**config.mk**
```make
export PLATFORM = asap7
export DESIGN_NAME = music_sequencer
export DESIGN_NICKNAME = d
export VERILOG_FILES = /design/src/rtl/music_pkg.sv /design/src/rtl/tempo_tick_gen.sv /design/src/rtl/music_sequencer.sv
export SDC_FILE = /design/constraint.sdc
export NUM_CORES = 1
export LEC_CHECK = 0
export ABC_AREA = 1
export BUFFER_PORTS_ARGS = -buffer_cell BUFx2_ASAP7_75t_R
export CORE_MARGIN = 0.5
export CORE_UTILIZATION = 40
export CORNER = WC
export CTS_BUF_LIST = BUFx8_ASAP7_75t_R
export DETAILED_ROUTE_END_ITERATION = 16
export SETUP_SLACK_MARGIN = 40.0
export SLEW_MARGIN = 10
export SYNTH_ARGS = -nofsm -noshare
export SYNTH_HDL_FRONTEND = slang
export SYNTH_HIERARCHICAL = 1
export SYNTH_MINIMUM_KEEP_SIZE = 0
export SYNTH_SLANG_ARGS = --single-unit
```
**constraint.sdc**
```tcl
# times in ps, capacitances in fF
create_clock -name clk -period 895 [get_ports clk]
set_input_delay 268.5 -clock clk [delete_from_list [all_inputs] [get_ports clk]]
set_output_delay 268.5 -clock clk [all_outputs]
set_load 10 [all_outputs]
```
**src/rtl/music_pkg.sv**
```systemverilog
// -----------------------------------------------------------------------------
// music_pkg
// Shared definitions for the music sequencer, the note ROM and the tone
// generator.
//   seq_state_t   sequencer FSM states (IDLE, PLAY, PAUSE)
//   NOTE_REST     note code meaning "silence"
//   TEMPO_*       encodings of the 2-bit tempo_sel control
//   tempo_divisor clk cycles per note step for a given tempo_sel
// -----------------------------------------------------------------------------
package music_pkg;

  typedef enum logic [1:0] {
    IDLE  = 2'd0,
    PLAY  = 2'd1,
    PAUSE = 2'd2
  } seq_state_t;

  localparam int NOTE_REST = 0;

  localparam logic [1:0] TEMPO_NORM = 2'b00;
  localparam logic [1:0] TEMPO_FAST = 2'b01;
  localparam logic [1:0] TEMPO_SLOW = 2'b10;

  // 2'b11 is not a named tempo and plays at normal speed.
  function automatic logic [31:0] tempo_divisor(input logic [1:0]  sel,
                                                input logic [31:0] base);
    case (sel)
      TEMPO_FAST: return base >> 1;
      TEMPO_SLOW: return base << 1;
      default:    return base;
    endcase
  endfunction

endpackage

```
**src/rtl/tempo_tick_gen.sv**
```systemverilog
// -----------------------------------------------------------------------------
// tempo_tick_gen
// Note-step timer for the music sequencer. Counts clk cycles while running
// and emits a one-cycle tick at the last cycle of every note step.
// Ports:
//   clk        in   system clock
//   rst        in   asynchronous, active-high reset
//   run        in   count this cycle (sequencer is playing and not pausing)
//   restart    in   clear the count and latch a fresh divisor
//   tempo_sel  in   requested tempo (TEMPO_NORM/FAST/SLOW)
//   tick       out  1-cycle pulse: current note step ends on this edge
// -----------------------------------------------------------------------------
module tempo_tick_gen
  import music_pkg::*;
#(
  parameter int TICK_DIV = 1_000_000,
  parameter int CNT_W    = 27
) (
  input  logic       clk,
  input  logic       rst,
  input  logic       run,
  input  logic       restart,
  input  logic [1:0] tempo_sel,
  output logic       tick
);

  logic [CNT_W-1:0] tick_cnt;
  logic [CNT_W-1:0] div_q;
  logic [CNT_W-1:0] div_sel;
  logic             at_last;

  assign div_sel = CNT_W'(tempo_divisor(tempo_sel, 32'(TICK_DIV)));
  assign at_last = (tick_cnt == (div_q - CNT_W'(1)));
  assign tick    = run && at_last;

  // div_q only changes on a note boundary (wrap) or at a fresh start, so a
  // tempo change requested mid-note never alters the length of that note.
  always_ff @(posedge clk or posedge rst) begin
    if (rst) begin
      tick_cnt <= '0;
      div_q    <= CNT_W'(TICK_DIV);
    end else if (restart) begin
      tick_cnt <= '0;
      div_q    <= div_sel;
    end else if (tick) begin
      tick_cnt <= '0;
      div_q    <= div_sel;
    end else if (run) begin
      tick_cnt <= tick_cnt + CNT_W'(1);
    end
  end

endmodule

```
**src/rtl/music_sequencer.sv**
```systemverilog
// -----------------------------------------------------------------------------
// music_sequencer
// Walks the music note ROM one address per tempo tick and forwards the note
// codes to the tone generator. Supports play / pause / stop pulses, looping
// and three tempos.
// Ports:
//   clk        in   system clock
//   rst        in   asynchronous, active-high reset
//   play       in   pulse: start from IDLE, resume from PAUSE
//   pause      in   pulse: freeze playback (only honoured in PLAY)
//   stop       in   pulse: abort from any state, back to address 0
//   loop_en    in   level: wrap to address 0 at song end instead of finishing
//   tempo_sel  in   00 normal, 01 fast, 10 slow, 11 normal
//   rom_addr   out  address to the sync note ROM (1-cycle read latency)
//   rom_note   in   ROM data for the previous cycle's rom_addr
//   note_out   out  note code to the tone generator, 0 unless playing
//   note_valid out  qualifier for note_out: high exactly when note_out is a
//                   non-rest note; there is no back-pressure, the tone
//                   generator simply samples note_out/note_valid every cycle
//   busy       out  state is PLAY or PAUSE
//   done       out  1-cycle pulse when a non-looping song finishes
//   dbg_state  out  current FSM state, for observation only
// Control priority within one cycle: stop > pause > play. Pulses that make no
// sense in the current state are dropped.
// -----------------------------------------------------------------------------
module music_sequencer
  import music_pkg::*;
#(
  parameter int TICK_DIV = 1_000_000,
  parameter int SONG_LEN = 201,
  parameter int ADDR_W   = 8,
  parameter int NOTE_W   = 8,
  parameter int CNT_W    = 27
) (
  input  logic              clk,
  input  logic              rst,
  input  logic              play,
  input  logic              pause,
  input  logic              stop,
  input  logic              loop_en,
  input  logic [1:0]        tempo_sel,
  output logic [ADDR_W-1:0] rom_addr,
  input  logic [NOTE_W-1:0] rom_note,
  output logic [NOTE_W-1:0] note_out,
  output logic              note_valid,
  output logic              busy,
  output logic              done,
  output seq_state_t        dbg_state
);

  localparam logic [ADDR_W-1:0] LAST_ADDR = ADDR_W'(SONG_LEN - 1);

  seq_state_t        state_q, state_d;
  logic [ADDR_W-1:0] addr_q, addr_d;
  logic              done_d;
  logic              restart;
  logic              run;
  logic              tick;

  // The timer only advances in cycles that stay in PLAY: a pause pulse
  // freezes the count on the very cycle it arrives, so the remaining part of
  // the note is played in full after resuming.
  assign run = (state_q == PLAY) && !pause && !stop;

  tempo_tick_gen #(
    .TICK_DIV (TICK_DIV),
    .CNT_W    (CNT_W)
  ) u_tick (
    .clk       (clk),
    .rst       (rst),
    .run       (run),
    .restart   (restart),
    .tempo_sel (tempo_sel),
    .tick      (tick)
  );

  // Next-state, next-address and done decode.
  always_comb begin
    state_d = state_q;
    addr_d  = addr_q;
    done_d  = 1'b0;
    restart = 1'b0;

    if (stop) begin
      // Stop also clears the timer; the divisor it latches is irrelevant
      // because the next start from IDLE latches it again. Stop taking
      // precedence over the final tick is what keeps done low here.
      state_d = IDLE;
      addr_d  = '0;
      restart = 1'b1;
    end else begin
      case (state_q)
        IDLE: begin
          if (play) begin
            state_d = PLAY;
            addr_d  = '0;
            restart = 1'b1;
          end
        end
        PLAY: begin
          if (pause) begin
            state_d = PAUSE;
          end else if (tick) begin
            if (addr_q == LAST_ADDR) begin
              addr_d = '0;
              if (!loop_en) begin
                state_d = IDLE;
                done_d  = 1'b1;
              end
            end else begin
              addr_d = addr_q + ADDR_W'(1);
            end
          end
        end
        PAUSE: begin
          if (play) begin
            state_d = PLAY;
          end
        end
        default: begin
          state_d = IDLE;
          addr_d  = '0;
        end
      endcase
    end
  end

  always_ff @(posedge clk or posedge rst) begin
    if (rst) begin
      state_q <= IDLE;
      addr_q  <= '0;
      done    <= 1'b0;
      busy    <= 1'b0;
    end else begin
      state_q <= state_d;
      addr_q  <= addr_d;
      done    <= done_d;
      busy    <= (state_d != IDLE);
    end
  end

  // rom_note already lags rom_addr by one cycle; registering it here gives
  // two cycles from an address change to note_out. Gating with the current
  // state mutes the output on the first edge after leaving PLAY.
  always_ff @(posedge clk or posedge rst) begin
    if (rst) begin
      note_out   <= '0;
      note_valid <= 1'b0;
    end else if (state_q == PLAY) begin
      note_out   <= rom_note;
      note_valid <= (rom_note != NOTE_W'(NOTE_REST));
    end else begin
      note_out   <= '0;
      note_valid <= 1'b0;
    end
  end

  assign rom_addr  = addr_q;
  assign dbg_state = state_q;

endmodule

```
**asap7_excerpts/config.mk**
```make
# From asap7/config.mk (excerpt)
# The design's config.mk overrides what is set with ?=.
export DONT_USE_CELLS          = *x1p*_ASAP7* *xp*_ASAP7*
export DONT_USE_CELLS          += SDF* ICG*
export IO_PLACER_H             ?= M4
export IO_PLACER_V             ?= M5
export MIN_ROUTING_LAYER       ?= M2
export MIN_CLK_ROUTING_LAYER   ?= M4
export MAX_ROUTING_LAYER       ?= M7
```
**asap7_excerpts/tech.lef**
```lef
# From asap7/lef/asap7_tech_1x_201209.lef (excerpt)
LAYER M2
  TYPE ROUTING ;
  DIRECTION HORIZONTAL ;
  WIDTH 0.018 ;
  PITCH 0.045 0.036 ;
END M2
LAYER M3
  TYPE ROUTING ;
  DIRECTION VERTICAL ;
  PITCH 0.036 ;
  WIDTH 0.018 ;
END M3
LAYER M4
  TYPE ROUTING ;
  DIRECTION HORIZONTAL ;
  PITCH 0.048 ;
  WIDTH 0.024 ;
END M4
LAYER M5
  TYPE ROUTING ;
  DIRECTION VERTICAL ;
  PITCH 0.048 ;
  WIDTH 0.024 ;
END M5
LAYER M6
  TYPE ROUTING ;
  DIRECTION HORIZONTAL ;
  PITCH 0.064 ;
  WIDTH 0.032 ;
END M6
LAYER M7
  TYPE ROUTING ;
  DIRECTION VERTICAL ;
  PITCH 0.064 ;
  WIDTH 0.032 ;
  TYPE ROUTING ;
  DIRECTION VERTICAL ;
END M7
# From asap7/lef/asap7sc7p5t_28_R_1x_220121a.lef (excerpt)
SITE asap7sc7p5t
  CLASS CORE ;
  SIZE 0.054 BY 0.270 ;
END asap7sc7p5t
```
**asap7_excerpts/setRC.tcl**
```tcl
# From asap7/setRC.tcl (excerpt)
# kohm/um and fF/um, for estimates until the routed wires are extracted.
set_layer_rc -layer M2 -resistance 4.62311E-02 -capacitance 1.84542E-01
set_layer_rc -layer M3 -resistance 3.63251E-02 -capacitance 1.53955E-01
set_layer_rc -layer M4 -resistance 2.03083E-02 -capacitance 1.89434E-01
set_layer_rc -layer M5 -resistance 1.93005E-02 -capacitance 1.71593E-01
set_layer_rc -layer M6 -resistance 1.18619E-02 -capacitance 1.76146E-01
set_layer_rc -layer M7 -resistance 1.25311E-02 -capacitance 1.47030E-01
set_wire_rc -signal -resistance 3.23151E-02 -capacitance 1.73323E-01
set_wire_rc -clock -resistance 5.13971E-02 -capacitance 1.44549E-01
```
**asap7_excerpts/cells.lib**
```liberty
/* Parts of the Liberty data used for synthesis and timing (excerpt, values as in the source).
   Cells: for some kinds of gate, the type with the most instances after synthesis (run 1). Some
   cells of the worst setup path after layout (run 1) are included. Delay tables are given for some
   arcs of that path, cut to the rows and columns near its slews and loads. Units and nominal
   conditions, the same in each file, are given once. Other cells, attributes and tables are
   omitted. */
/* asap7/lib/NLDM/asap7sc7p5t_AO_RVT_SS_nldm_211120.lib.gz */
library (asap7sc7p5t_AO_RVT_SS_nldm_211120) {
  delay_model : table_lookup;
  capacitive_load_unit (1,ff);
  leakage_power_unit : "1pW";
  time_unit : "1ps";
  voltage_unit : "1V";
  nom_temperature : 100;
  nom_voltage : 0.63;
  operating_conditions (PVT_0P63V_100C) {
    process : 1;
    temperature : 100;
    voltage : 0.63;
  }
  lu_table_template (delay_template_7x7_x1) {
    variable_1 : input_net_transition;
    variable_2 : total_output_net_capacitance;
  }
  cell (AOI21x1_ASAP7_75t_R) {
    area : 0.11664;
    pin (Y) {
      direction : output;
      function : "(!A1 * !B) + (!A2 * !B)";
      timing () {
        related_pin : "A2";
        timing_sense : negative_unate;
        timing_type : combinational;
        cell_rise (delay_template_7x7_x1) {
          index_1 ("10, 20");
          index_2 ("2.88, 5.76, 11.52, 23.04");
          values ( \
            "30.0598, 48.3105, 84.7338, 157.555", \
            "32.6812, 50.951, 87.3792, 160.26" \
          );
        }
      }
    }
    pin (A1) {
      direction : input;
      capacitance : 1.02945;
    }
    pin (A2) {
      direction : input;
      capacitance : 0.885352;
    }
    pin (B) {
      direction : input;
      capacitance : 1.06635;
    }
  }
}
/* asap7/lib/NLDM/asap7sc7p5t_INVBUF_RVT_SS_nldm_220122.lib.gz */
library (asap7sc7p5t_INVBUF_RVT_SS_nldm_211120) {
  lu_table_template (delay_template_7x7_x1) {
    variable_1 : input_net_transition;
    variable_2 : total_output_net_capacitance;
  }
  cell (INVx1_ASAP7_75t_R) {
    area : 0.04374;
    leakage_power () {
      value : 707.158;
    }
    pin (Y) {
      direction : output;
      function : "!A";
      timing () {
        related_pin : "A";
        timing_sense : negative_unate;
        timing_type : combinational;
        cell_fall (delay_template_7x7_x1) {
          index_1 ("5, 10, 20, 40, 80");
          index_2 ("0.72, 1.44, 2.88, 5.76");
          values ( \
            "8.10077, 11.6397, 18.61, 32.5206", \
            "10.0385, 13.475, 20.5114, 34.4091", \
            "13.3213, 17.2632, 24.2587, 38.2193", \
            "17.9629, 23.5335, 31.9242, 45.8725", \
            "24.2246, 32.2549, 44.0278, 61.344" \
          );
        }
      }
    }
    pin (A) {
      direction : input;
      capacitance : 0.578766;
    }
  }
}
/* asap7/lib/NLDM/asap7sc7p5t_SEQ_RVT_SS_nldm_220123.lib */
library (asap7sc7p5t_SEQ_RVT_SS_nldm_220123) {
  cell (DFFASRHQNx1_ASAP7_75t_R) {
    area : 0.37908;
    leakage_power () {
      value : 4004.39;
    }
    pin (QN) {
      direction : output;
      function : "IQN";
    }
    pin (CLK) {
      direction : input;
      capacitance : 0.433982;
    }
    pin (D) {
      direction : input;
      capacitance : 0.527811;
    }
    pin (RESETN) {
      direction : input;
      capacitance : 0.704025;
    }
    pin (SETN) {
      direction : input;
      capacitance : 1.02641;
    }
    ff (IQN,IQNN) {
      clear : "!SETN";
      clocked_on : "CLK";
      next_state : "!D";
      preset : "!RESETN";
    }
  }
}
/* asap7/lib/NLDM/asap7sc7p5t_SIMPLE_RVT_SS_nldm_211120.lib.gz */
library (asap7sc7p5t_SIMPLE_RVT_SS_nldm_211120) {
  lu_table_template (delay_template_7x7_x1) {
    variable_1 : input_net_transition;
    variable_2 : total_output_net_capacitance;
  }
  cell (AND2x2_ASAP7_75t_R) {
    area : 0.08748;
    pin (Y) {
      direction : output;
      function : "(A * B)";
      timing () {
        related_pin : "A";
        timing_sense : positive_unate;
        timing_type : combinational;
        cell_rise (delay_template_7x7_x1) {
          index_1 ("10, 20, 40");
          index_2 ("1.44, 2.88, 5.76");
          values ( \
            "29.7593, 35.4373, 45.4499", \
            "32.3821, 38.0424, 48.0519", \
            "37.2507, 42.8406, 52.8431" \
          );
        }
      }
    }
    pin (A) {
      direction : input;
      capacitance : 0.447496;
    }
    pin (B) {
      direction : input;
      capacitance : 0.490388;
    }
  }
  cell (AND3x1_ASAP7_75t_R) {
    area : 0.08748;
    leakage_power () {
      value : 1507.8;
    }
    pin (Y) {
      direction : output;
      function : "(A * B * C)";
    }
    pin (A) {
      direction : input;
      capacitance : 0.548668;
    }
    pin (B) {
      direction : input;
      capacitance : 0.511133;
    }
    pin (C) {
      direction : input;
      capacitance : 0.510343;
    }
  }
  cell (NAND2x1_ASAP7_75t_R) {
    area : 0.08748;
    leakage_power () {
      value : 1019.9;
    }
    pin (Y) {
      direction : output;
      function : "(!A) + (!B)";
      timing () {
        related_pin : "B";
        timing_sense : negative_unate;
        timing_type : combinational;
        cell_fall (delay_template_7x7_x1) {
          index_1 ("20, 40");
          index_2 ("1.44, 2.88, 5.76");
          values ( \
            "17.3212, 23.6727, 36.3268", \
            "22.6604, 30.5918, 43.5317" \
          );
        }
      }
    }
    pin (A) {
      direction : input;
      capacitance : 0.924899;
    }
    pin (B) {
      direction : input;
      capacitance : 0.924444;
    }
  }
  cell (NOR2x1_ASAP7_75t_R) {
    area : 0.08748;
    leakage_power () {
      value : 1352.53;
    }
    pin (Y) {
      direction : output;
      function : "(!A * !B)";
      timing () {
        related_pin : "B";
        timing_sense : negative_unate;
        timing_type : combinational;
        cell_rise (delay_template_7x7_x1) {
          index_1 ("20, 40, 80");
          index_2 ("0.72, 1.44");
          values ( \
            "16.5138, 21.2471", \
            "20.4932, 26.8619", \
            "25.4163, 33.7926" \
          );
        }
      }
    }
    pin (A) {
      direction : input;
      capacitance : 0.940205;
    }
    pin (B) {
      direction : input;
      capacitance : 0.955654;
    }
  }
  cell (OR3x1_ASAP7_75t_R) {
    area : 0.08748;
    pin (Y) {
      direction : output;
      function : "(A) + (B) + (C)";
      timing () {
        related_pin : "A";
        timing_sense : positive_unate;
        timing_type : combinational;
        cell_fall (delay_template_7x7_x1) {
          index_1 ("40, 80");
          index_2 ("0.72, 1.44, 2.88");
          values ( \
            "48.7704, 54.2611, 63.2867", \
            "58.1873, 64.1409, 73.3708" \
          );
        }
      }
    }
    pin (A) {
      direction : input;
      capacitance : 0.549179;
    }
    pin (B) {
      direction : input;
      capacitance : 0.510903;
    }
    pin (C) {
      direction : input;
      capacitance : 0.511424;
    }
  }
}
```
### The excerpt's cells in the synthesized netlist (run 1)

Instances and area:

| cell | number | total area (sq um) |
|---|---|---|
| INVx1 | 71 | 3.106 |
| NAND2x1 | 57 | 4.986 |
| DFFASRHQNx1 | 54 | 20.470 |
| NOR2x1 | 51 | 4.461 |
| AND3x1 | 38 | 3.324 |
| AOI21x1 | 22 | 2.566 |
| AND2x2 | 15 | 1.312 |
| OR3x1 | 7 | 0.612 |
| types not in the excerpt (24) | 137 | 18.065 |
| all cells | 452 | 58.903 |

### Slew, load and delay along the final worst setup path (run 1)

With extracted wires. A load is pins plus wire; the timer also models wire resistance, so a delay can differ from the table's value at that load.

| launch | value |
|---|---|
| kind | input -> register |
| input arrival | 268.5 ps |

Arc by arc:

| cell | arc | edges | wire delay to the input (ps) | slew at the input (ps) | output load (fF) | cell delay (ps) |
|---|---|---|---|---|---|---|
| BUFx2 | A -> Y | fall -> fall | 0.0 | 0.1 | 5.23 | 36.8 |
| NOR2x1 | B -> Y | fall -> rise | 0.8 | 34.8 | 0.99 | 21.7 |
| NAND2x1 | B -> Y | rise -> fall | 0.1 | 33.5 | 4.03 | 33.3 |
| NOR2x1 | B -> Y | fall -> rise | 0.4 | 68.5 | 1.19 | 29.1 |
| INVx1 | A -> Y | rise -> fall | 0.1 | 37.7 | 3.82 | 35.4 |
| OR3x1 | A -> Y | fall -> fall | 0.3 | 46.0 | 1.31 | 54.7 |
| NOR3x1 | C -> Y | fall -> rise | 0.2 | 26.2 | 0.69 | 22.8 |
| AND4x1 | B -> Y | rise -> rise | 0.1 | 29.6 | 0.67 | 46.4 |
| AND4x1 | C -> Y | rise -> rise | 0.0 | 22.3 | 1.56 | 53.8 |
| AND2x2 | A -> Y | rise -> rise | 0.1 | 34.6 | 1.63 | 36.6 |
| INVx1 | A -> Y | rise -> fall | 0.1 | 20.0 | 0.97 | 14.6 |
| AOI21x1 | A2 -> Y | fall -> rise | 0.1 | 14.9 | 10.38 | 77.7 |
| AOI21x1 | A2 -> Y | rise -> fall | 2.4 | 163.0 | 1.20 | 36.9 |
| NOR3x1 | C -> Y | fall -> rise | 0.1 | 42.5 | 0.67 | 25.3 |

| at the end point | value |
|---|---|
| arrival time | 798.3 ps |
| required time | 936.4 ps |
| setup slack | 138.1 ps |

==> results by stage, run 1 <==
Status:
- The flow ran to the end, and the final reports show no timing, DRC or antenna violations.

Timing:
- The worst path meets setup with 138.1 ps of slack.
- The number of failing hold endpoints at the final stage was 0.
- The post-route clock skew is 3.645 ps.
- For the pin with the worst max-slew slack, the measured transition is 242.6 ps.
- The max-slew violation total from the final report is 0.
- Setup repair after global routing left no endpoint under its margin.
- The sum of negative setup slack is 0 ps.
- Of the available clock period, the critical path in the final layout requires 0.8457.
- The post-route minimum period is 756.9 ps.
- Setup violations remaining at the end of the flow were counted as 0.
- The worst pin sits at a relative slew slack of 0.2420.
- For this run, the top clock speed supported by timing is 1321 MHz.

Pwr:
- The internal cell power is 0.06012 mW.
- In this run the power spent charging and discharging nets is 0.04248 mW.
- Of the total power, registers draw 0.367.
- IR analysis of the VDD net gives a maximum drop of 0.0007476 V.
- The static leakage is 642.3 nW.
- The power density relative to cell area is 1564 nW/um^2.
- The share of total power in combinational logic is 0.282.
- Of the total power, the share spent switching nets is 0.4115.
- Of the total power, the clock network draws 0.351.

Placement:
- The congestion estimate from routability-driven global placement came to 0.5442.
- Before CTS, the worst setup slack after placement is 55.66 ps.
- Port buffering added 36 buffers.
- Once detailed placement completed, the half-perimeter wirelength came to 806.3 microns.

Layout:
- 0 antenna diodes ended up in the layout.
- The ratio of cells with drive above 1 in the final layout is 0.2164.
- The layout overhead on the synthesized area is 12.05%.
- After the last flow step, the layout net total stands at 551.
- The top cell types in the final layout, fill and taps aside, are 70 x INVx1_ASAP7_75t_R, 57 x NAND2x1_ASAP7_75t_R, 54 x DFFASRHQNx1_ASAP7_75t_R, 54 x TIEHIx1_ASAP7_75t_R, 51 x NOR2x1_ASAP7_75t_R.
- The leading cell type in the layout, fill and taps excluded is INVx1_ASAP7_75t_R.

Routing:
- The number of nets with antenna violations after routing is 0.
- The starting DRC count in detailed routing is 61.
- Before antenna repair, the detailed router went through 3 iterations.
- The wire length per cell after detailed routing is 1.643 microns.
- Dividing the detail-routed via count by the number of cells gives 6.122.
- For this block, the routed nets add up to 1.025 mm of wire.
- The total vias in the final route is 3820.
- The remaining design rule violation count is 0.

Worst setup path:
- The type of the worst setup path is in2reg.
- The kind of start point of the critical path is an input port.
- The startpoint of the worst register-to-register path is dbg_state[1]$_DFF_PP0_.
- The library cell contributing the largest single delay on the critical path is AOI21x1_ASAP7_75t_R.
- The delay of the slowest cell on the worst path is 78 ps.
- The highest fanout seen on the critical path is 10.
- The critical path starts at stop.
- Walking the worst path, the cells encountered are BUFx2 > NOR2x1 > NAND2x1 > NOR2x1 > INVx1 > OR3x1 > NOR3x1 > AND4x1 > AND4x1 > AND2x2 > INVx1 > AOI21x1 > AOI21x1 > NOR3x1.
- Data arrives at the worst endpoint at 798 ps.
- The capturing element type of the critical path is a flip-flop.
- The endpoint required time on the critical path is 936 ps.
- For flop-to-flop paths, the worst setup slack is 211 ps.

Logic synthesis:
- In this run, distinct cell masters in the synthesized netlist total 32.
- Counting flops and latches in the post-synthesis netlist gives 54.
- In this run the mean area of a mapped cell was 0.1303 sq um.
- During synthesis, Yosys emitted a total of 33 warnings.
- Of the synthesized area, sequential elements account for 0.3475.
- The post-synthesis instance total is 452.
- In this run the cell area of the synthesized design comes to 58.90 sq um.

GRT:
- After global routing the overflow that remains totals 0.
- Entering global routing, the biggest net connects 34 pins.
- In the global route stage, overall resource usage came out at 0.07702.
- The via count of the first global-routing pass came to 3643.
- The global-route wire length before repair is 1.720 mm.

Clocking:
- The total clock buffers created by CTS is 5.
- In this run the deepest clock path goes through 2 buffers.
- TritonCTS built the clock tree.
- Buffers inserted to repair hold after CTS numbered 0.
- At the later pin of the worst-skew pair, clock insertion delay measures 72 ps.
- Clock-pin slew was measured on the worst setup and hold paths at 29 ps.
- Clock tree synthesis selected as its root buffer the cell BUFx8_ASAP7_75t_R.
- In this run the post-CTS setup repair buffer count came out at 0.
- Once the clock tree was built, the resizer swapped 0 gates to a different size.
- The count of H-tree levels built during CTS is 2.
- The clock sink total is 54.

Floorplanning:
- The die width is 13.13 microns.
- The vertical die dimension is 13.13 microns.
- The core region is 143.1 sq um.
- The initial utilization of the core area, before any placement, comes to 0.4117.
- The die covers 172.5 sq um.
- Row generation in the floorplan step produced 44 rows.
- Pin placement for this block handled 37 I/O pins.

Run:
- The tool flagged a number of max-cap violations equal to 0.

Hold path:
- The beginning of the worst hold path is u_tick/tick_cnt[2]$_DFFE_PP0P_.
- In this run the worst hold path is classified as reg2reg.
-- synthesized netlist by cell type (all sizes together) --
master / instances / area (sq um)
NOR2: 59 / 5.628
DFFASRHQN: 54 / 20.47
TIEHI: 2 / 0.08748
AND2: 15 / 1.312
OA21: 9 / 0.9185
OR4: 5 / 0.5103
AO21: 9 / 0.7873
AND4: 5 / 0.5103
INV: 78 / 3.558
BUF: 17 / 1.939
NAND2: 63 / 5.861
NOR3: 19 / 3.572
AOI21: 22 / 2.566
XOR2: 16 / 2.624
OAI21: 22 / 2.566
OR3: 7 / 0.6124
NAND3: 9 / 1.706
OR2: 1 / 0.1166
OA211: 2 / 0.2333
AND3: 38 / 3.324
-- cell families (layout without fill, tap and decap cells) --
logic type	Yosys count	count (layout)	share of synthesized area
simple gates	221	221	0.3931
buf+inv	95	127	0.09332
compound gates	64	64	0.1200
flops	54	54	0.3475
xor+xnor	16	16	0.04455
other cells	2	54	0.001485
-- critical path: cells and delay by family --
family | cells | cell delay, ps
AOI/OAI and AO/OA | 2 | 115
buffers and inverters | 3 | 87
and+or+nand+nor | 9 | 324
-- flip-flops by register name (all words and copies together), names as in the netlist --
name / cells
u_tick/div_q: 6
done: 1
u_tick/tick_cnt: 27
note_valid: 1
rom_addr: 8
note_out: 8
dbg_state: 2
busy: 1
-- final timing paths --
path                                                  endpoint  depth (start not counted)
worst max register to register         rom_addr[6]$_DFFE_PP0P_                         12
max in group asynchronous         u_tick/div_q[19]$_DFFE_PP1P_                          2
worst max-delay path                   rom_addr[6]$_DFFE_PP0P_                         14
worst min register to register  u_tick/tick_cnt[2]$_DFFE_PP0P_                          2
min in group asynchronous                 note_valid$_DFF_PP0_                          3
worst min-delay path            u_tick/tick_cnt[2]$_DFFE_PP0P_                          2
-- through the flow --
stage / instances / util / hold slack [ps] / power (mW) / area (sq um)
3_5_place_dp: 616 / 0.4535 / 111.6 / 0.06803 / 64.88
4_1_cts: 624 / 0.4614 / 111.7 / 0.1044 / 66.00
5_1_grt: 624 / 0.4614 / 117.7 / 0.1079 / 66.00
2_1_floorplan: 504 / - / 107.6 / 0.06467 / 61.18
6_report: 624 / 0.4614 / 111.3 / 0.1032 / 66.00
3_3_place_gp: 616 / 0.4535 / 112.2 / 0.06788 / 64.88
-- routing by layer --
layer  vias to the layer above  routed length, microns  track usage
M1                        1518                       -            -
M2                        2153                     421       0.1753
M3                         131                     525       0.1593
M4                          18                      63      0.02231
M5                           0                      14      0.01569
M6                           0                       0            0
M7                           -                       0            0
-- layout make-up --
type | count | area (sq um)
fillers | 783 | 77.06
multi-input cells | 301 | 32.85
flip-flops and latches | 54 | 20.47
inverters | 78 | 3.572
repair buffers | 41 | 3.062
well taps | 88 | 2.566
tie cells | 54 | 2.362
clock buffers | 5 | 0.8748
clock inverters | 3 | 0.2479
-- power by group through the flow --
stage	Clock (mW)	Combinational [mW]	Sequential (mW)
after global routing	0.0391	0.0307	0.0381
after CTS	0.0372	0.0293	0.0379
after detailed placement	0	0.0292	0.0388
after global placement	0	0.0291	0.0388
final	0.0362	0.0291	0.0379
after floorplan	0	0.0268	0.0379
Note: power is estimated with default switching activity, not from simulation.
==> run 2: changes to the inputs <==
==> constraint.sdc (replaced) <==
# times in ps, capacitances in fF
create_clock -name clk -period 640 [get_ports clk]
set_input_delay 192 -clock clk [delete_from_list [all_inputs] [get_ports clk]]
set_output_delay 192 -clock clk [all_outputs]
set_load 10 [all_outputs]
==> run 2 against run 1 <==
Net effect:
- flip-flop and latch count is the same
- worst setup slack got worse by 78 ps
- worst hold slack improved by 0.51 ps
- register-to-register slack lost 140 ps
- sequential share of layout area shrank 0.95 points
- global-route usage rose by 0.12 points
- combinational power up 58%
- power grew 44%
- clock power grew 43%
- critical path type is now reg2out
- largest power group is now clock
==> results by stage, run 2 (synthesis results as in run 1) <==
Floorplanning:
- Measured along the x axis, the die boundary spans 13.13 microns.
- The initial utilization of the core area, before any placement, comes to 0.4117.
- The vertical die dimension is 13.13 microns.
- The die footprint is 172.5 sq um.
- The number of rows created at floorplan is 44.
- Pin placement for this block handled 37 I/O pins.
- The core area is 143.1 sq um.

Worst setup path:
- The critical path data arrival time is 387 ps.
- In this design, the critical path's most frequently occurring cell is BUFx2_ASAP7_75t_R.
- The worst setup path is of the reg2out kind.
- The critical path contains buffers and inverters numbering 3 combined.
- The family with the most delay on the worst path is buffers and inverters.
- The library cell contributing the largest single delay on the critical path is DFFASRHQNx1_ASAP7_75t_R.
- In this run the critical register-to-register path is launched from u_tick/div_q[15]$_DFFE_PP0P_.
- The kind of start point of the critical path is a flip-flop.
- In this design, the stage delay of the slowest critical-path cell is 109 ps.
- The highest fanout seen on the critical path is 11.
- STA classifies the critical path endpoint as an output port.
- The critical path goes through BUFx2 > INVx1 > BUFx2.
- In this run the worst setup path begins at dbg_state[0]$_DFF_PP0_.
- Data on the critical path is required at its endpoint by 448 ps.

Clocking:
- The count of H-tree levels built during CTS is 2.
- The number of buffers inserted for hold repair after clock tree synthesis is 0.
- The tree is rooted in a BUFx8_ASAP7_75t_R.
- The buffer levels on the longest clock path is 2.
- The clock sink total is 54.
- The total clock buffers created by CTS is 5.
- Clock latency on the worst-skew pair, taken at its later pin, is 73 ps.
- After clock tree synthesis, the clock-pin slew on the worst setup and hold paths is 30 ps.
- The clock tree from TritonCTS is done.

Timing:
- The sum of negative setup slack is 0 ps.
- The worst pin sits at a relative slew slack of 0.2332.
- Dividing the final minimum period by the clock period gives 0.9054.
- The slack of the critical path is 60.56 ps.
- Final hold analysis gives a worst-case slack of 111.8 ps.
- The max-slew violation total from the final report is 0.
- The final setup violation count is 0.
- The maximum frequency from static timing analysis is 1726 MHz.
- The measured slew at the worst slew-check pin is 245.4 ps.
- The clock period could shrink to 579.4 ps.
- The number of failing hold endpoints at the final stage is 0.
- Setup repair after global routing left no endpoint under its margin.
- The post-route clock skew is 4.742 ps.

GRT:
- The global-route wire length before repair is 1.766 mm.
- The M3 usage in global routing is 0.1635.
- The via count of the first global-routing pass is 3831.
- The combined global-route utilization of all metal layers is 0.07824.
- The highest-utilization routing layer at the global route stage is M2.
- For this run the aggregate overflow at the end of global routing stands at 0.
- In the global route stage, M2 resource usage came out at 0.1768.
- The M4 track demand over resource is 0.02208.
- The largest net degree at the start of global routing is 34.

Layout:
- For this run, the share of the core covered by cells in the final layout is 0.4759.
- The number of flip-flops under the largest register name is 27.
- The ratio of cells with drive above 1 in the final layout is 0.2518.
- 0 antenna diodes ended up in the layout.
- Relative to the synthesized area, the layout overhead comes to 15.59%.
- The final non-filler cell area is 68.09 sq um.
- The count of cells in the finished layout, fillers not included, comes to 644.
- In the layout the commonest cells are 69 x INVx1_ASAP7_75t_R, 56 x NAND2x1_ASAP7_75t_R, 54 x DFFASRHQNx1_ASAP7_75t_R, 54 x TIEHIx1_ASAP7_75t_R, 54 x BUFx2_ASAP7_75t_R.
- The leading cell type in the layout, fill and taps excluded is INVx1_ASAP7_75t_R.
- The layout net count is 571.
- Counting flops per register, the top entry is u_tick/tick_cnt.

Routing:
- The detailed-route vias per instance is 6.068.
- For this run, design rule violations remaining after detail routing come to 0.
- The total vias in the final route is 3908.
- Dividing the detail-routed wire length by the instance count gives 1.620 microns.
- In this run, the number of DRC markers left after iteration 0 of detailed routing was 47.
- The total wire length is 1.043 mm.
- The first-pass iteration count of the detailed router is 2.
- The number of nets with antenna violations after routing is 0.

Status:
- The run finished with clean final reports.

Pwr:
- The share of total power in combinational logic is 0.309.
- The internal cell power is 0.08974 mW.
- Summed over all cells, the static leakage comes to 680.7 nW.
- Across the VDD grid, the largest voltage drop is 0.001010 V.
- The total power consumption of the routed design is 0.1489 mW.
- The clock group share of total power is 0.347.
- The power density relative to cell area is 2187 nW/um^2.
- The switching share of total power is 0.3927.
- Summed over all nets, the switching power comes to 0.05848 mW.
- The sequential fraction of design power is 0.344.

Placement:
- The post-placement cell area is 66.50 sq um.
- Detailed placement ended at an HPWL of 832.2 microns.
- At the end of routability-driven placement, the weighted congestion stood at 0.5396.
- In this run the tool buffered the top-level ports with 36 buffer cells.
- Before CTS, the worst setup slack after placement is -14.93 ps.
- The number of placed instances, taps included, is 633.

Run:
- The tool flagged a number of max-cap violations equal to 0.

Hold path:
- The beginning of the worst hold path is u_tick/tick_cnt[2]$_DFFE_PP0P_.
- The path class of the lowest-slack min-delay path is reg2reg.
## run 2: changes by cell type in the layout (fill, tap and decap cells not counted), sizes merged
cell,change
BUF,+21
INV,-1
## run 2: path summary, 6_finish.rpt
kind,slack [ps],endpoint,cells after the start
setup / recovery,61,dbg_state[0],3
hold / removal,112,u_tick/tick_cnt[2]$_DFFE_PP0P_,2
setup reg to reg,70,rom_addr[2]$_DFFE_PP0P_,13
hold reg to reg,112,u_tick/tick_cnt[2]$_DFFE_PP0P_,2
max in group asynchronous,354,u_tick/div_q[16]$_DFFE_PP1P_,2
min in group asynchronous,147,note_out[6]$_DFF_PP0_,2
## run 2: what timing repair did
action / in CTS / in global routing
gates resized for setup: 0 / 0
setup buffers: 0 / 3
hold endpoints to repair: 0 / 0
endpoints found under the setup margin: 0 / 8
## run 2: area by class of cell
type	instances	area [sq um]
clock buffer	6	1.050
clock inverter	2	0.1021
fill	768	74.97
inverter	78	3.616
multi-input combinational	301	33.02
sequential	54	20.47
tap	88	2.566
tie	54	2.362
timing repair buffer	61	4.899
## run 2: metal layers
metal  routed length (microns)  up-vias
M1                           -     1558
M2                         438     2215
M3                         534      118
M4                          54       17
M5                          16        0
M6                           0        0
M7                           0        -
## run 2: power groups by stage
stage | Clock [mW] | Combinational (mW) | Sequential, mW
after detailed placement | 0 | 0.0438 | 0.0537
after CTS | 0.0527 | 0.0439 | 0.0525
after global routing | 0.0550 | 0.0485 | 0.0513
final | 0.0517 | 0.0460 | 0.0512
after floorplan | 0 | 0.0375 | 0.0529
after global placement | 0 | 0.0435 | 0.0537
## run 2: worst reg2reg max path, stage delays in order (launching register included)
cell	delay [ps]
DFFASRHQNx1_ASAP7_75t_R	123
INVx1_ASAP7_75t_R	57
NOR2x2_ASAP7_75t_R	40
NOR3x1_ASAP7_75t_R	23
NOR2x1_ASAP7_75t_R	33
INVx1_ASAP7_75t_R	20
AND3x1_ASAP7_75t_R	37
AND4x1_ASAP7_75t_R	52
AND2x2_ASAP7_75t_R	39
INVx2_ASAP7_75t_R	12
AOI21x1_ASAP7_75t_R	25
BUFx3_ASAP7_75t_R	45
NOR2x1_ASAP7_75t_R	22
AO21x1_ASAP7_75t_R	37
==> run 3: changes to the inputs <==
--- a/config.mk
+++ b/config.mk
@@ -7,11 +7,14 @@
 export LEC_CHECK = 0
 export ABC_AREA = 1
 export BUFFER_PORTS_ARGS = -buffer_cell BUFx2_ASAP7_75t_R
+export CELL_PAD_IN_SITES_DETAIL_PLACEMENT = 0
+export CELL_PAD_IN_SITES_GLOBAL_PLACEMENT = 2
 export CORE_MARGIN = 0.5
-export CORE_UTILIZATION = 40
+export CORE_UTILIZATION = 37
 export CORNER = WC
 export CTS_BUF_LIST = BUFx8_ASAP7_75t_R
 export DETAILED_ROUTE_END_ITERATION = 16
+export PLACE_DENSITY_LB_ADDON = 0.1
 export SETUP_SLACK_MARGIN = 40.0
 export SLEW_MARGIN = 10
 export SYNTH_ARGS = -nofsm -noshare
==> run 3 against run 2 <==
Net effect:
- worst hold slack better by 0.43 ps
- sequential share of layout area shrank 0.10 points
- fmax decreased by 0.22%
- non-clock buffer count rose by 1
- global-route usage shrank 0.13 points
- count of clock-buffer cells in the layout unchanged
- sequential power hardly changed
- critical path depth unchanged
- final cell count rose by 0.78%
- final area grew 0.34%
- utilization down 3.7 points
- critical path type unchanged
- largest cell class unchanged
- largest power group unchanged
- highest routed layer unchanged
==> results by stage, run 3 (synthesis results as in run 1) <==
GRT:
- The global-route congestion overflow total is 0.
- The largest net degree at the start of global routing is 34.
- The via count of the first global-routing pass was 3619.
- The global-route wire length before repair is 1.756 mm.
- In the global route stage, overall resource usage came out at 0.07696.

Worst setup path:
- The endpoint required time on the critical path is 448 ps.
- The worst register-to-register path ends at rom_addr[6]$_DFFE_PP0P_.
- STA puts the critical path data arrival time at 389 ps.
- The kind of start point of the critical path is a flip-flop.
- The startpoint of the worst register-to-register path is u_tick/div_q[15]$_DFFE_PP0P_.
- The worst setup path is captured at an output port.
- Of all nets on the critical path, the largest fanout is 11.
- The type of the worst setup path is reg2out.
- For the worst flop-to-flop path, the logic depth is 13.
- The internal reg-to-reg setup slack is 75 ps.

Clocking:
- After clock tree synthesis, the repair step resized 0 gates.
- Post-CTS timing repair inserted 0 buffers for setup.
- The H-tree was split into 2 levels.
- The number of buffers inserted for hold repair after clock tree synthesis is 0.
- The source-to-sink clock delay at the later pin of the worst-skew pair is 73 ps.
- The clock tree from TritonCTS is done.
- The total clock buffers created by CTS is 5.
- The clock root buffer is BUFx8_ASAP7_75t_R.
- The longest clock path from root to sink contains 2 buffers.
- The clock sink total is 54.
- The CTS clock-pin slew for the worst setup and hold paths is 30 ps.

Pwr:
- The power density relative to cell area is 2201 nW/um^2.
- Across the VDD grid, the largest voltage drop is 0.001074 V.
- The static leakage is 682.7 nW.

Layout:
- The register with the most flip-flops in the layout has 27 of them.
- The library cells used most frequently in the layout, excluding fill and tap cells, are 68 x INVx1_ASAP7_75t_R, 56 x NAND2x1_ASAP7_75t_R, 55 x BUFx2_ASAP7_75t_R.
- The repair_antennas step left the layout with diodes totalling 0.
- The leading cell type in the layout, fill and taps excluded is INVx1_ASAP7_75t_R.
- The final layout contains 572 nets.
- The register ranked first by flip-flop count is u_tick/tick_cnt.
- The ratio of cells with drive above 1 in the final layout is 0.2549.
- The area growth from synthesis to layout is 15.99%.

Timing:
- The final setup violation count is 0.
- Measured against its own limit, the worst slew margin works out to 0.2310.
- At the pin with the least slew margin, the transition time is 246.1 ps.
- Setup repair after global routing left no endpoint under its margin.
- The max-slew violation total from the final report is 0.
- The worst path in the final design needs a cycle of 580.7 ps, including I/O delays and setup.
- The portion of the clock cycle consumed by the worst path in the final layout is 0.9073.
- Between clock sinks in the finished design, the worst skew comes to 5.080 ps.
- Timing would allow up to 1722 MHz.
- Final hold analysis gives a worst-case slack of 112.3 ps.
- After layout, the worst setup slack is 59.30 ps.
- The number of failing hold endpoints at the final stage came to 0.

Routing:
- Dividing the detail-routed via count by the number of cells gives 5.945.
- The starting DRC count in detailed routing is 51.
- The routed design uses 541 microns of M3 wire.
- Summed over all layers, the routed wires come to 1.081 mm.
- The detailed router put a total of 469 microns of wire on M2.
- In the detailed route, the total length drawn on M4 is 50 microns.
- The first-pass iteration count of the detailed router is 3.
- The remaining design rule violation count is 0.
- The wire length per cell after detailed routing is 1.666 microns.
- The top layer used by detailed routing is M5.
- The number of nets with antenna violations after routing is 0.
- Summing over every cut layer, the via total after detailed routing is 3858.

Floorplanning:
- The core area is 155.6 sq um.
- The die is 13.62 microns tall.
- From left edge to right edge, the die measures 13.62 microns.
- After floorplanning, the core was divided into 46 placement rows.
- The initial utilization of the core area, before any placement, comes to 0.3786.
- The boundary pin count is 37.
- The die covers 185.4 sq um.

Placement:
- The HPWL after detailed placement is 850.5 microns.
- The placer's final routability congestion estimate is 0.5329.
- Buffers placed on the I/O ports in this run total 36.
- The setup slack after placement is -13.85 ps.

Hold path:
- The worst hold path was traced through 2 stages.
- The startpoint identified for the worst hold timing path is u_tick/tick_cnt[2]$_DFFE_PP0P_.
- The worst hold path endpoint is u_tick/tick_cnt[2]$_DFFE_PP0P_.
- The path class of the tightest hold or removal check is reg2reg.

Run:
- Max-cap violations in this run came to 0.

Status:
- The flow ran to the end, and the final reports show no timing, DRC or antenna violations.
-- run 3: cell types whose count changed in the layout (fill, tap and decap cells not counted) --
cell	before	now
INVx1_ASAP7_75t_R	69	68
INVx2_ASAP7_75t_R	7	6
INVx3_ASAP7_75t_R	4	6
BUFx2_ASAP7_75t_R	54	55
-- run 3: critical path: stages, from the launching register on --
cell and delay (ps):
DFFASRHQNx1_ASAP7_75t_R 109, BUFx2_ASAP7_75t_R 56, INVx1_ASAP7_75t_R 65, BUFx2_ASAP7_75t_R 83
-- run 3: cell type report --
class	count	area (sq um)
fill	850	87.28
multi-input combinational	301	33.02
sequential	54	20.47
timing repair buffer	62	4.972
inverter	78	3.616
tap	92	2.683
tie	54	2.362
clock buffer	6	1.050
clock inverter	2	0.1458
-- run 3: where the power goes --
group / switching [mW] / internal, mW
sequential: 0.00183 / 0.0492
clock: 0.0271 / 0.0260
combinational: 0.0305 / 0.0150
-- run 3: how the worst max path moves through the flow --
stage,end,startpoint,depth (start not counted)
after floorplan,rom_addr[6]$_DFFE_PP0P_,stop,13
after global placement,rom_addr[6]$_DFFE_PP0P_,stop,15
after detailed placement,rom_addr[6]$_DFFE_PP0P_,stop,15
after CTS,rom_addr[5]$_DFFE_PP0P_,u_tick/div_q[14]$_DFFE_PP1P_,14
after global routing,rom_addr[6]$_DFFE_PP0P_,u_tick/div_q[15]$_DFFE_PP0P_,13
final,dbg_state[0],dbg_state[0]$_DFF_PP0_,3
-- run 3: per-stage QoR --
step                cells  setup TNS (ps)    util  total power [mW]  cell area (sq um)
finish                649               0  0.4391            0.1504              68.32
global route          649               0  0.4391            0.1573              68.32
CTS                   645               0  0.4358            0.1511              67.81
detailed placement    637          -23.06  0.4281           0.09746              66.62
global placement      637          -6.195  0.4281           0.09739              66.62
floorplan             504          -149.8       -           0.09043              61.40
-- run 3: routing by layer --
| layer | track usage | up-vias |
|---|---|---|
| M7 | 0 | - |
| M6 | 0 | 0 |
| M5 | 0.01757 | 0 |
| M4 | 0.01840 | 24 |
| M3 | 0.1562 | 99 |
| M2 | 0.1827 | 2177 |
| M1 | - | 1558 |
